## config.mk

```make
export PLATFORM = ihp-sg13g2
export DESIGN_NAME = push_sw_sequencer
export DESIGN_NICKNAME = d
export VERILOG_FILES = /design/src/rtl/push_sw_sequencer.sv
export SDC_FILE = /design/constraint.sdc
export NUM_CORES = 1
export LEC_CHECK = 0
export ABC_AREA = 1
export BUFFER_PORTS_ARGS = -buffer_cell sg13g2_buf_1
export CORE_MARGIN = 20
export CORE_UTILIZATION = 50
export DETAILED_ROUTE_END_ITERATION = 8
export PLACE_DENSITY = 0.73
export SLEW_MARGIN = 20
export SYNTH_ARGS = -nofsm -noshare
export SYNTH_HDL_FRONTEND = slang
export SYNTH_SLANG_ARGS = --single-unit
```

## constraint.sdc

```tcl
create_clock -name clk -period 2.3 [get_ports clk]
set_input_delay 0.345 -clock clk [delete_from_list [all_inputs] [get_ports clk]]
set_output_delay 0.345 -clock clk [all_outputs]
set_load 0.02 [all_outputs]
```

## src/rtl/push_sw_sequencer.sv

```systemverilog
// push_sw_sequencer: front end for the push-switch pattern detector.
// Synchronises and debounces the two raw switches, turns each accepted press
// into a symbol (LEFT=0, RIGHT=1), queues symbols in a small FWFT FIFO for the
// detector's valid/ready port, and stretches the detector's match pulse for an LED.
module push_sw_sequencer #(
    parameter int DEBOUNCE_CYCLES = 4,
    parameter int FIFO_DEPTH      = 4,
    parameter int LED_HOLD        = 8
) (
    input  logic clk,
    input  logic rstb,
    input  logic PUSH_SW_LEFT,
    input  logic PUSH_SW_RIGHT,
    output logic sym_valid,
    output logic sym_bit,
    input  logic sym_ready,
    input  logic det_match,
    output logic LED,
    output logic overflow
);
    localparam int PW = (FIFO_DEPTH > 1) ? $clog2(FIFO_DEPTH) : 1;
    localparam int CW = PW + 1;
    localparam logic [7:0]    DB_LAST = 8'(DEBOUNCE_CYCLES);
    localparam logic [CW-1:0] DEPTH_C = CW'(FIFO_DEPTH);
    localparam logic [15:0]   HOLD_C  = 16'(LED_HOLD);

    typedef enum logic [1:0] {
        RELEASED,
        PRESS_WAIT,
        PRESSED,
        RELEASE_WAIT
    } db_state_t;

    // Index 0 is the left switch, index 1 the right switch.
    logic [1:0] sw_raw;
    logic [1:0] sw_s1;
    logic [1:0] sw_s2;
    logic [1:0] armed;
    logic [1:0] press_ev;
    logic [1:0] warm;
    logic       sync_ok;
    db_state_t  db_state [2];
    logic [7:0] db_cnt   [2];
    logic [7:0] cnt_inc  [2];

    logic [FIFO_DEPTH-1:0] mem;
    logic [PW-1:0]         wr_ptr;
    logic [PW-1:0]         wr_ptr_nx;
    logic [PW-1:0]         rd_ptr;
    logic [CW-1:0]         count;
    logic [CW-1:0]         free;
    logic                  rr_ptr;
    logic                  pop;
    logic                  both;
    logic                  sym_a;
    logic                  sym_b;
    logic [1:0]            req_n;
    logic [1:0]            wr_n;
    logic                  drop;

    logic [15:0] hold;
    logic [15:0] hold_nx;

    assign sw_raw  = {PUSH_SW_RIGHT, PUSH_SW_LEFT};
    // s2 only carries a real switch sample once both sync flops have been
    // loaded after reset; before that its zero is just the reset value.
    assign sync_ok = warm[1];

    // Press events fire on the edge where the press counter reaches its target.
    always_comb begin
        for (int i = 0; i < 2; i++) begin
            cnt_inc[i]  = db_cnt[i] + 8'd1;
            press_ev[i] = (db_state[i] == PRESS_WAIT) && sw_s2[i] && (cnt_inc[i] == DB_LAST);
        end
    end

    // Two-flop synchronisers, post-reset arming and one debounce FSM per switch.
    // A switch held through reset stays disarmed until it is seen released, so
    // reset release never produces a symbol on its own.
    always_ff @(posedge clk or negedge rstb) begin
        if (!rstb) begin
            sw_s1 <= '0;
            sw_s2 <= '0;
            armed <= '0;
            warm  <= '0;
            for (int i = 0; i < 2; i++) begin
                db_state[i] <= RELEASED;
                db_cnt[i]   <= '0;
            end
        end else begin
            sw_s1 <= sw_raw;
            sw_s2 <= sw_s1;
            if (!warm[1]) warm <= warm + 2'd1;
            for (int i = 0; i < 2; i++) begin
                if (sync_ok && !sw_s2[i]) armed[i] <= 1'b1;
                case (db_state[i])
                    RELEASED: begin
                        if (armed[i] && sw_s2[i]) begin
                            db_state[i] <= PRESS_WAIT;
                            db_cnt[i]   <= 8'd1;
                        end
                    end
                    PRESS_WAIT: begin
                        if (!sw_s2[i]) begin
                            db_state[i] <= RELEASED;
                            db_cnt[i]   <= '0;
                        end else if (cnt_inc[i] == DB_LAST) begin
                            db_state[i] <= PRESSED;
                            db_cnt[i]   <= '0;
                        end else begin
                            db_cnt[i] <= cnt_inc[i];
                        end
                    end
                    PRESSED: begin
                        if (!sw_s2[i]) begin
                            db_state[i] <= RELEASE_WAIT;
                            db_cnt[i]   <= 8'd1;
                        end
                    end
                    RELEASE_WAIT: begin
                        if (sw_s2[i]) begin
                            db_state[i] <= PRESSED;
                            db_cnt[i]   <= '0;
                        end else if (cnt_inc[i] == DB_LAST) begin
                            db_state[i] <= RELEASED;
                            db_cnt[i]   <= '0;
                        end else begin
                            db_cnt[i] <= cnt_inc[i];
                        end
                    end
                    default: begin
                        db_state[i] <= RELEASED;
                        db_cnt[i]   <= '0;
                    end
                endcase
            end
        end
    end

    // Arbitration and write sizing: a same-edge pop frees a slot for the writes,
    // and when only one slot is free the first-ordered symbol wins.
    always_comb begin
        pop       = sym_valid && sym_ready;
        both      = press_ev[0] && press_ev[1];
        sym_a     = both ? rr_ptr : press_ev[1];
        sym_b     = ~rr_ptr;
        req_n     = {1'b0, press_ev[0]} + {1'b0, press_ev[1]};
        free      = DEPTH_C - count + CW'(pop);
        wr_ptr_nx = wr_ptr + 1'b1;
        wr_n      = 2'd0;
        if (req_n == 2'd2 && free >= CW'(2)) begin
            wr_n = 2'd2;
        end else if (req_n != 2'd0 && free != '0) begin
            wr_n = 2'd1;
        end
        drop = (req_n > wr_n);
    end

    // Symbol FIFO, round-robin pointer and sticky overflow flag.
    always_ff @(posedge clk or negedge rstb) begin
        if (!rstb) begin
            mem      <= '0;
            wr_ptr   <= '0;
            rd_ptr   <= '0;
            count    <= '0;
            rr_ptr   <= 1'b0;
            overflow <= 1'b0;
        end else begin
            if (wr_n != 2'd0) mem[wr_ptr] <= sym_a;
            if (wr_n == 2'd2) mem[wr_ptr_nx] <= sym_b;
            wr_ptr <= wr_ptr + PW'(wr_n);
            if (pop) rd_ptr <= rd_ptr + 1'b1;
            count <= count + CW'(wr_n) - CW'(pop);
            if (both) rr_ptr <= ~rr_ptr;
            if (drop) overflow <= 1'b1;
        end
    end

    assign sym_valid = (count != '0);
    assign sym_bit   = sym_valid & mem[rd_ptr];

    // Next hold value: a match reloads the full on-time, otherwise count down.
    always_comb begin
        hold_nx = hold;
        if (det_match) begin
            hold_nx = HOLD_C;
        end else if (hold != 16'd0) begin
            hold_nx = hold - 16'd1;
        end
    end

    // LED stretcher: LED tracks a nonzero hold count, registered alongside it.
    always_ff @(posedge clk or negedge rstb) begin
        if (!rstb) begin
            hold <= '0;
            LED  <= 1'b0;
        end else begin
            hold <= hold_nx;
            LED  <= (hold_nx != 16'd0);
        end
    end

endmodule

```

# After elaboration in Yosys (flattened, before gate mapping)
# Cells that the tools add are included.
# Widths: inputs -> output; s select.
# word_totals
input_bits,6
word_cells,127
register_bits,58
out_inout_bits,4
# classes
magnitude_cmp,7
eq_ne,18
add_sub_neg,12
n_bitwise,2
n_reduce_logical,28
mux,42
# op_table
cell,count
$mux 8,10
$pmux 8 s4,2
$mux 16,2
$reduce_bool 16->1,2
$mux 2,14
$add 8x1->8 const B,2
$eq 8x3->1 const B,2
$pmux 2 s4,2
$sub 16x1->16 const B,1
$logic_and 1x1->1,14
$eq 2x2->1 const B,6
$lt 2x3->1 const B,3
$bwmux 4,2
$mux 4,2
$ne 2x2->1 const B,4
$reduce_and 4->1,2
$add 2x1->2 const B,3
$ne 3x2->1 const B,2
$ne 3x3->1 const B,2
$reduce_bool 3->1,2
$mux 1,5
$demux 1 s2,2
$eq 2x1->1 const B,2
$ge 2x1->1 const B,2
other kinds (15),19

# Longest topological paths before layout
# Gate-level depths: netlist (run 1).
# logic_depth
word_depth,12
ltp_mapped,19
depth_no_buf,18

# Least setup slack after synthesis (run 1)
# No wires, ideal clock.
# synth_path
kind,flip-flop to flip-flop
from,register hold[0]
to,register LED
period_less_slack_ns,1.759
setup_time_ns,0.120
t_required_ns,2.180
n_path_buf,0
path_stages_with_launch,13
slack_ns,0.541
arrival_time_ns,1.638
path_cell_list,dfrbpq_1 -> nor2_2 -> nand4_1 -> nor3_2 -> nand4_1 -> nor3_2 -> nand3_1 -> nor3_2 -> nor2_2 -> o21ai_1 -> nand2_1 -> nor2_1 -> nand2_1
# synth_between
elab_chain_cells,4
elab_cells_between_ends,5
cone_classes,1 x add/sub; 2 x mux; 2 x reduce/logical
# synth_rtl
item,line_no,text
"start, declared",61,logic [15:0] hold;
"start signal, assigned",198,hold <= hold_nx;
$sub 16x1->16 or $reduce_bool 16->1 (tied branches),"188, 187",
$mux 16 *,187,end else if (hold != 16'd0) begin
$mux 16 *,185,if (det_match) begin
$reduce_bool 16->1 *,199,LED <= (hold_nx != 16'd0);
"end signal, assigned",199,
"end, declared",18,"output logic LED,"
# Every way passes the cells marked *; elsewhere a longest branch is shown, timed or not.
# A chain may end at the register's enable or synchronous reset.

# Worst setup path after layout (run 1)
# layout_path
from,register hold[0]
to,register hold[1]
# layout_between
elab_chain_cells,3
elab_cells_between_ends,4
cone_classes,1 x add/sub; 2 x mux; 1 x reduce/logical
# layout_rtl
item,line_no,text
$sub 16x1->16 or $reduce_bool 16->1 (tied branches),"188, 187",
$mux 16 *,187,
$mux 16 *,185,
net hold_nx[1],62,logic [15:0] hold_nx;
# Mark *: on every way through the listed nets, which the timed path passes. The rest lies on a longest branch.

==> impl_metrics.json, run 1 <==
{
  "maxSlewViolCount": 0,
  "rows": 26,
  "vias": 2259,
  "cts_setup_buffers": 0,
  "rsz0062_at_grt": "false",
  "syn_area_sq_um": 5445,
  "grt_first_pass_wirelength_mm": 11.69,
  "clock_latency_ps": 330,
  "die_w_microns": 144.4,
  "ctsLongestPathBuffers": 2,
  "synth_area_per_cell_sq_um": 14.76,
  "mostFrequentLayoutCells": "inv_1, nand2_1, dfrbpq_1, nor2_1, o21ai_1",
  "h-tree-depth": 4,
  "regArea_sq_um": 2841,
  "multi_input_comb_area_sq_um": 2239,
  "first_iter_violations": 75,
  "io_pins": 10,
  "initial_core_util_pct": 53.19,
  "cts_resized": 0,
  "yosysUniqueCellTypes": 24,
  "hold_viol_final": 0,
  "vdd.ir_drop.worst_v": 0.008138,
  "critPathKind": "reg -> reg",
  "skew_ps": 3.606,
  "nWellTaps": 0,
  "cts_root_buffer": "buf_4",
  "dp_hpwl_mm": 5.507,
  "maxCapViolations": 0,
  "cts_tree": "done",
  "yosys_warnings": 1,
  "slew_headroom_pct": 90.45,
  "power.density_nw_per_um2": 578.9,
  "firstDrtPassIters": 4,
  "nFillCells": 544,
  "syn_to_final_growth_pct": 9.930,
  "synth_cells": 369,
  "antenna_found_initial": 0,
  "p_leak_nw": 298.2,
  "routedWlPerCell_microns": 17.39,
  "finalPower_mw": 3.465,
  "cp.arrival_ps": 2220,
  "synthFlopType": "dfrbpq_1",
  "clock_sinks": 58,
  "final_common_cell": "inv_1",
  "fin_util_pct": 58.47,
  "ys_seq_area_share_pct": 52.18,
  "clk_pin_slew_ps": 30,
  "wirelength_mm": 7.129,
  "drc": 0,
  "crit_fanout": 8,
  "grt_pass1_vias": 2223,
  "timing.final.crit_share_pct": 87.24,
  "grt_overflow_total": 0,
  "io_buffers": 9,
  "synth-seq-cells": 58,
  "die_height_microns": 144.4,
  "fmax_mhz": 498.4,
  "hp-class": "in -> reg",
  "worstMarginPinSlew_ps": 239.6,
  "nNetsFinal": 412,
  "setup_viol": 0,
  "critical_path_required_ps": 2510,
  "startpoint_type": "flip-flop",
  "track_usage_pct": 4.884,
  "ant_nets": 0,
  "end_kind": "flip-flop",
  "synthesis.nets": 375,
  "grt_max_degree": 17,
  "drive_above_1_share_pct": 6.585,
  "core_area_sq_um": 10240,
  "tns_ps": 0,
  "drv_fanout": 1,
  "ctsHoldBuffers": 0,
  "die_area_sq_um": 20840,
  "antennaDiodeCount": 0,
  "violations": "max-fanout violations",
  "period_needed_ps": 2007,
  "status": "finished with violations",
  "cts-buffers-inserted": 17,
  "gp_congestion": 0.4803,
  "via_per_inst": 5.510
}
per-stage QoR:
step                cells  area [sq um]  setup slack [ps]  hold WS [ps]
finish                410          5986             293.4         97.66
global route          410          5986             55.79         65.46
CTS                   410          5986             283.8         84.07
detailed placement    387          5561             314.1         184.5
global placement      387          5561             396.6         184.5
floorplan             369          5445             541.5         183.6
synth_stat cells (2+ instances only):
cell type	n	area (sq um)
nand3_1	19	172.4
xor2_1	3	43.55
a21oi_1	22	199.6
nand2b_1	5	45.36
o21ai_1	28	254.0
nor3_1	10	90.72
nor2_1	44	319.3
nand4_1	3	32.66
xnor2_1	19	275.8
a21o_1	2	25.40
nor3_2	4	65.32
a22oi_1	5	54.24
inv_1	61	332.0
nor2b_1	13	117.9
dfrbpq_1	58	2841
nor2_2	3	32.66
nand2_1	63	457.2
where the power goes:
group | switching, mW | internal, mW
logic | 0.490 | 0.326
registers | 0.120 | 1.71
clock network | 0.287 | 0.530
routing by layer:
metal / vias up / GRT usage (%) / wire [microns]
Metal1: 1297 / - / -
Metal2: 943 / 12.06 / 3922
Metal3: 19 / 7.961 / 3118
Metal4: 0 / 0 / 88
Metal5: - / 0 / 0
flip-flops by register name (all words and copies together), names as in the netlist:
register	count
db_cnt	16
hold	16
db_state	4
mem	4
count	3
armed	2
rd_ptr	2
sw_s1	2
sw_s2	2
warm	2
wr_ptr	2
LED	1
overflow	1
rr_ptr	1
layout make-up:
class	count	area share [%]
clock buffer	17	6.547
clock inverter	6	0.5456
inverter	61	5.547
multi-input combinational	248	37.41
sequential	58	47.47
timing repair buffer	20	2.486
worst max-delay path, stage by stage (launching register included):
cell	delay (ps)
dfrbpq_1	210
nor2_2	100
nand4_1	220
nor3_2	160
nand4_1	180
nor3_2	150
nand3_1	240
nor3_2	160
nor2_2	110
inv_1	150
buf_1	160
nor2_1	50
kinds of logic after synthesis:
logic type / count (synthesis) / synth area share, %
simple gates: 169 / 25.46
xor+xnor: 22 / 5.865
buf+inv: 63 / 6.698
flops: 58 / 52.18
compound gates: 57 / 9.794
final timing paths:
kind	start	end	slack [ps]	cells after the start
worst min-delay path	PUSH_SW_RIGHT	sw_s1[1]	100	1
min in group asynchronous	rstb	db_cnt[3]	290	1
worst max register to register	hold[0]	hold[1]	290	11
worst max-delay path	hold[0]	hold[1]	290	11
worst min register to register	sw_s1[0]	sw_s2[0]	190	0
max in group asynchronous	rstb	hold[7]	1440	4
Note: power is estimated with default switching activity, not from simulation.
==> inputs of run 2 (changes only) <==
--- a/config.mk
+++ b/config.mk
@@ -12,4 +12,5 @@
 export DETAILED_ROUTE_END_ITERATION = 8
 export PLACE_DENSITY = 0.73
+export RECOVER_POWER = 50
 export SLEW_MARGIN = 20
 export SYNTH_ARGS = -nofsm -noshare
==> constraint.sdc (replaced) <==
create_clock -name clk -period 2.3 [get_ports clk]
set_input_delay 0.115 -clock clk [delete_from_list [all_inputs] [get_ports clk]]
set_output_delay 0.115 -clock clk [all_outputs]
set_load 0.02 [all_outputs]
==> run 2 against run 1 <==
Compared with the run above:
- the flow still finishes with violations (max-fanout violations)
- combinational power up 1%
- clock-buffer cell count unchanged
- non-clock buffer count up 4
==> impl_metrics.json, run 2 (same netlist as run 1, synthesis figures left out) <==
{
  "status": "finished with violations",
  "violations": "max-fanout violations",
  "die_height_microns": 144.4,
  "reg_top3": "db_cnt (16), hold (16)",
  "nFillCells": 558,
  "p_sw_mw": 0.9079,
  "antenna_found_initial": 0,
  "rsz0062_at_grt": "false",
  "core_area_sq_um": 10240,
  "final_common_cell": "inv_1",
  "hold_viol_final": 0,
  "timing.final.crit_share_pct": 86.99,
  "cts_root_buffer": "buf_4",
  "cts_resized": 0,
  "startpoint_type": "flip-flop",
  "first_iter_violations": 141,
  "via_per_inst": 5.599,
  "worstMarginPinSlew_ps": 252.2,
  "instances_no_fill": 414,
  "end_kind": "flip-flop",
  "ctsLongestPathBuffers": 2,
  "track_usage_pct": 5.173,
  "rows": 26,
  "clock_sinks": 58,
  "vias": 2318,
  "p_int_mw": 2.572,
  "drc": 0,
  "grt_pass1_vias": 2308,
  "dp_hpwl_mm": 5.600,
  "antennaDiodeCount": 0,
  "wirelength_mm": 7.387,
  "maxSlewViolCount": 0,
  "h-tree-depth": 4,
  "slew_headroom_pct": 89.94,
  "skew_ps": 8.021,
  "drv_fanout": 1,
  "seq_power_share_pct": 52.7,
  "fmax_mhz": 499.8,
  "hold_depth": 3,
  "syn_to_final_growth_pct": 10.90,
  "io_buffers": 9,
  "critical_path_required_ps": 2520,
  "cp.arrival_ps": 2220,
  "mostFrequentLayoutCells": "inv_1, nand2_1, dfrbpq_1, nor2_1, o21ai_1",
  "tns_ps": 0,
  "firstDrtPassIters": 4,
  "dp.cells": 388,
  "nWellTaps": 0,
  "die_area_sq_um": 20840,
  "regArea_sq_um": 2841,
  "io_pins": 10,
  "cts_tree": "done",
  "grt_max_degree": 17,
  "reg2reg_slack_ps": 300,
  "fin_util_pct": 58.99,
  "initial_core_util_pct": 53.19,
  "metal4_length_microns": 82,
  "maxCapViolations": 0,
  "nNetsFinal": 416,
  "worstHoldStart": "sym_ready",
  "rr_worst_depth": 16,
  "clock_latency_ps": 330,
  "multi_input_comb_area_sq_um": 2239,
  "r2r_start": "db_cnt[0]",
  "clockPowerShare_pct": 23.6,
  "drive_above_1_share_pct": 6.039,
  "p_leak_nw": 291.9,
  "vdd.ir_drop.worst_v": 0.006853,
  "setup_viol": 0,
  "clk_pin_slew_ps": 30,
  "critPathKind": "reg -> reg",
  "hold_end": "rd_ptr[0]",
  "crit_fanout": 8,
  "grt_overflow_total": 0,
  "pwr-share-comb_pct": 23.7,
  "wl_metal2_mm": 4.152,
  "period_needed_ps": 2001,
  "die_w_microns": 144.4,
  "routedWlPerCell_microns": 17.84,
  "grt_first_pass_wirelength_mm": 12.51,
  "regToRegEndpoint": "count[2]",
  "cts-buffers-inserted": 17,
  "ant_nets": 0,
  "hp-class": "in -> reg",
  "swShare_pct": 26.09,
  "power.density_nw_per_um2": 576.3,
  "wl_metal3_mm": 3.152,
  "gp_congestion": 0.4794
}
-- run 2: cell type report --
type,count,area share (%)
inverters,61,5.499
flip-flops and latches,58,47.06
clock inverters,6,0.5409
clock buffers,17,6.490
repair buffers,24,3.335
multi-input cells,248,37.08
-- run 2: per-stage QoR --
step	hold WS (ps)	total power [mW]	setup WS, ps	area, sq um
finish	76.74	3.480	299.1	6038
global route	84.96	3.675	58.34	6038
CTS	70.00	3.509	295.7	6040
detailed placement	185.0	2.671	309.7	5567
global placement	185.2	2.646	391.3	5567
floorplan	147.2	2.477	541.5	5445
-- run 2: how the worst max path moves through the flow --
stage	endpoint	start	depth (start not counted)	slack (ps)
floorplan	LED	hold[0]	12	540
global placement	count[2]	db_cnt[0]	16	390
detailed placement	hold[1]	hold[0]	11	310
CTS	hold[1]	hold[0]	11	300
global route	count[2]	db_cnt[0]	16	60
finish	count[2]	db_cnt[0]	16	300
-- run 2: power groups by stage --
stage	Combinational, mW	Sequential (mW)	Clock [mW]
floorplan	0.653	1.82	0
global placement	0.806	1.84	0
detailed placement	0.825	1.85	0
CTS	0.834	1.83	0.842
global route	0.940	1.86	0.879
finish	0.824	1.83	0.822
-- run 2: what timing repair did --
action,4_1_cts,5_1_grt
setup buffers,0,0
hold endpoints to repair,4,0
hold buffers,3,0
-- run 2: worst max-delay path: stages, from the launching register on --
cell and delay [ps]:
dfrbpq_1 210, nand2_2 90, nor2_1 140, nand3_1 170
nor2_1 100, xnor2_1 150, nand3_1 170, inv_1 100
nand3_1 110, buf_1 170, xnor2_1 130, nand2_1 70
nand2_1 60, nand2_1 80, nand2_1 50, nand2_1 50
nand2_1 30
-- run 2: per-layer routing --
| layer | share of wire (%) | GRT usage, % | vias up |
|---|---|---|---|
| Metal4 | 1.1 | 0 | 0 |
| Metal3 | 43 | 7.928 | 25 |
| Metal2 | 56 | 13.44 | 987 |
| Metal5 | 0 | 0 | - |
| Metal1 | - | - | 1306 |
==> inputs of run 3 (changes only) <==
- GPL_TIMING_DRIVEN: unset -> 0
- clock period: 2.3 -> 2.1 ns (I/O delays scaled with it)
==> run 3 against run 2 <==
Compared with the run above:
- the flow still finishes with violations (max-fanout violations)
- combinational power grew 18%
- via count rose by 9.0%
- sequential share of layout area is 2.0 points lower
- die area stayed put
- global-route usage increased by 0.26 points
- critical endpoint unchanged
- largest cell class unchanged
==> impl_metrics.json, run 3 (same netlist as run 1, synthesis figures left out) <==
{
  "io_buffers": 9,
  "vdd.ir_drop.worst_v": 0.006021,
  "regToRegEndpoint": "count[2]",
  "hold_viol_final": 0,
  "rows": 26,
  "power.density_nw_per_um2": 616.1,
  "critPathLaunch": "db_cnt[8]",
  "drv_fanout": 1,
  "hp-class": "in -> async",
  "highest_layer": "Metal4",
  "maxSlewViolCount": 0,
  "startpoint_type": "flip-flop",
  "placed_area_sq_um": 5590,
  "timing.final.crit_share_pct": 93.02,
  "fmax_mhz": 511.9,
  "cts_root_buffer": "buf_4",
  "reg_top3": "db_cnt (16), hold (16)",
  "end_kind": "flip-flop",
  "grt_pass1_vias": 2418,
  "p_leak_nw": 278.1,
  "fin_area_sq_um": 6310,
  "worstMarginPinSlew_ps": 242.5,
  "die_area_sq_um": 20840,
  "cp.arrival_ps": 2170,
  "io_pins": 10,
  "final_common_cell": "inv_1",
  "fin_util_pct": 61.64,
  "grt_first_pass_wirelength_mm": 13.05,
  "maxCapViolations": 0,
  "wl_metal3_mm": 3.381,
  "grt_overflow_total": 0,
  "period_needed_ps": 1953,
  "cts-buffers-inserted": 17,
  "mostFrequentLayoutCells": "inv_1, nand2_1, dfrbpq_1, buf_1, nor2_1",
  "clock_sinks": 58,
  "core_area_sq_um": 10240,
  "violations": "max-fanout violations",
  "critical_path_required_ps": 2320,
  "nFillCells": 542,
  "grt_max_degree": 17,
  "ant_nets": 0,
  "critPathKind": "reg -> reg",
  "routedWlPerCell_microns": 18.58,
  "cts_tree": "done",
  "status": "finished with violations",
  "gp_congestion": 0.4729,
  "die_w_microns": 144.4,
  "reg2reg_slack_ps": 150,
  "drive_above_1_share_pct": 9.297,
  "firstDrtPassIters": 4,
  "nNetsFinal": 443,
  "crit_fanout": 8,
  "setup_viol": 0,
  "nWellTaps": 0,
  "first_iter_violations": 175,
  "die_height_microns": 144.4,
  "h-tree-depth": 4,
  "wl_metal2_mm": 4.514,
  "wirelength_mm": 8.192,
  "metal4_length_microns": 296,
  "via_per_inst": 5.730,
  "clk_pin_slew_ps": 30,
  "rr_worst_depth": 16,
  "track_usage_pct": 5.433,
  "drc": 0,
  "endpoint": "count[2]",
  "clock_latency_ps": 330,
  "r2r_start": "db_cnt[8]",
  "initial_core_util_pct": 53.19,
  "antenna_found_initial": 0,
  "dp_hpwl_mm": 5.566,
  "skew_ps": 5.972,
  "slew_headroom_pct": 90.33,
  "vias": 2527,
  "syn_to_final_growth_pct": 15.89,
  "antennaDiodeCount": 0,
  "ctsLongestPathBuffers": 2
}
==> run 3: cell types whose count changed in the layout (fill, tap and decap cells not counted), moves of 2 or more <==
cell	change
buf_1	+23
a21oi_1	-3
a21oi_2	+3
nand2_1	-3
nand2_2	+3
nor2_1	-3
nor2_2	+3
buf_2	+2
inv_1	-2
inv_2	+2
==> run 3: layer usage <==
metal	up-vias	track usage, %
Metal1	1365	-
Metal2	1095	13.61
Metal3	67	8.706
Metal4	0	0
Metal5	-	0
==> run 3: how the worst min path moves through the flow <==
stage	from	to	slack, ps	cells past startpoint
2_1_floorplan	PUSH_SW_LEFT	sw_s1[0]	140	0
3_3_place_gp	sw_s1[1]	sw_s2[1]	180	0
3_5_place_dp	sw_s1[0]	sw_s2[0]	190	0
4_1_cts	sym_ready	rd_ptr[0]	80	3
5_1_grt	rstb	db_cnt[7]	100	2
6_report	rstb	db_cnt[7]	80	2
==> run 3: power by group <==
part	internal (mW)	switching (mW)
Sequential	1.88	0.136
Clock	0.581	0.320
Combinational	0.404	0.571
Total	2.86	1.03
==> run 3: what timing repair did <==
item                       in CTS  in global routing
hold buffers                    3                  0
setup buffers                   5                 21
pin swaps                       5                 18
hold endpoints to repair        5                  0
gates resized for setup         1                 14
setup endpoints to repair      10                 19
==> run 3: critical path, stage by stage, from the launching register on <==
cell and delay, ps:
dfrbpq_1 210, nand3_1 190, nor2_2 140, nand3_1 170, a21oi_2 110, nand2_2 70
nor3_2 160, nand3_1 110, buf_2 110, buf_4 100, nand2_1 80, nand2_2 90
a21oi_2 110, nand2_1 90, nand2_1 40, nand2_1 50, nand2_1 30
==> run 3: layout make-up <==
cell class                 instances  area (sq um)  share of cell area, %
clock buffer                      17         391.9                  6.210
buffer                             2         32.66                 0.5175
clock inverter                     6         32.66                 0.5175
sequential                        58          2841                  45.03
inverter                          61         335.7                  5.319
multi-input combinational        248          2284                  36.20
timing repair buffer              49         391.9                  6.210
==> run 3: through the flow <==
| step | hold WS [ps] | worst slack, ps | TNS, ps | power (mW) | cells |
|---|---|---|---|---|---|
| after floorplan | 137.2 | 341.5 | 0 | 2.713 | 369 |
| after global placement | 185.0 | 23.70 | 0 | 2.888 | 378 |
| after detailed placement | 185.6 | -165.5 | -1353 | 2.922 | 389 |
| after CTS | 75.59 | 9.355 | 0 | 3.853 | 420 |
| after global routing | 96.51 | -52.58 | -83.47 | 4.094 | 441 |
| final | 84.21 | 146.7 | 0 | 3.888 | 441 |
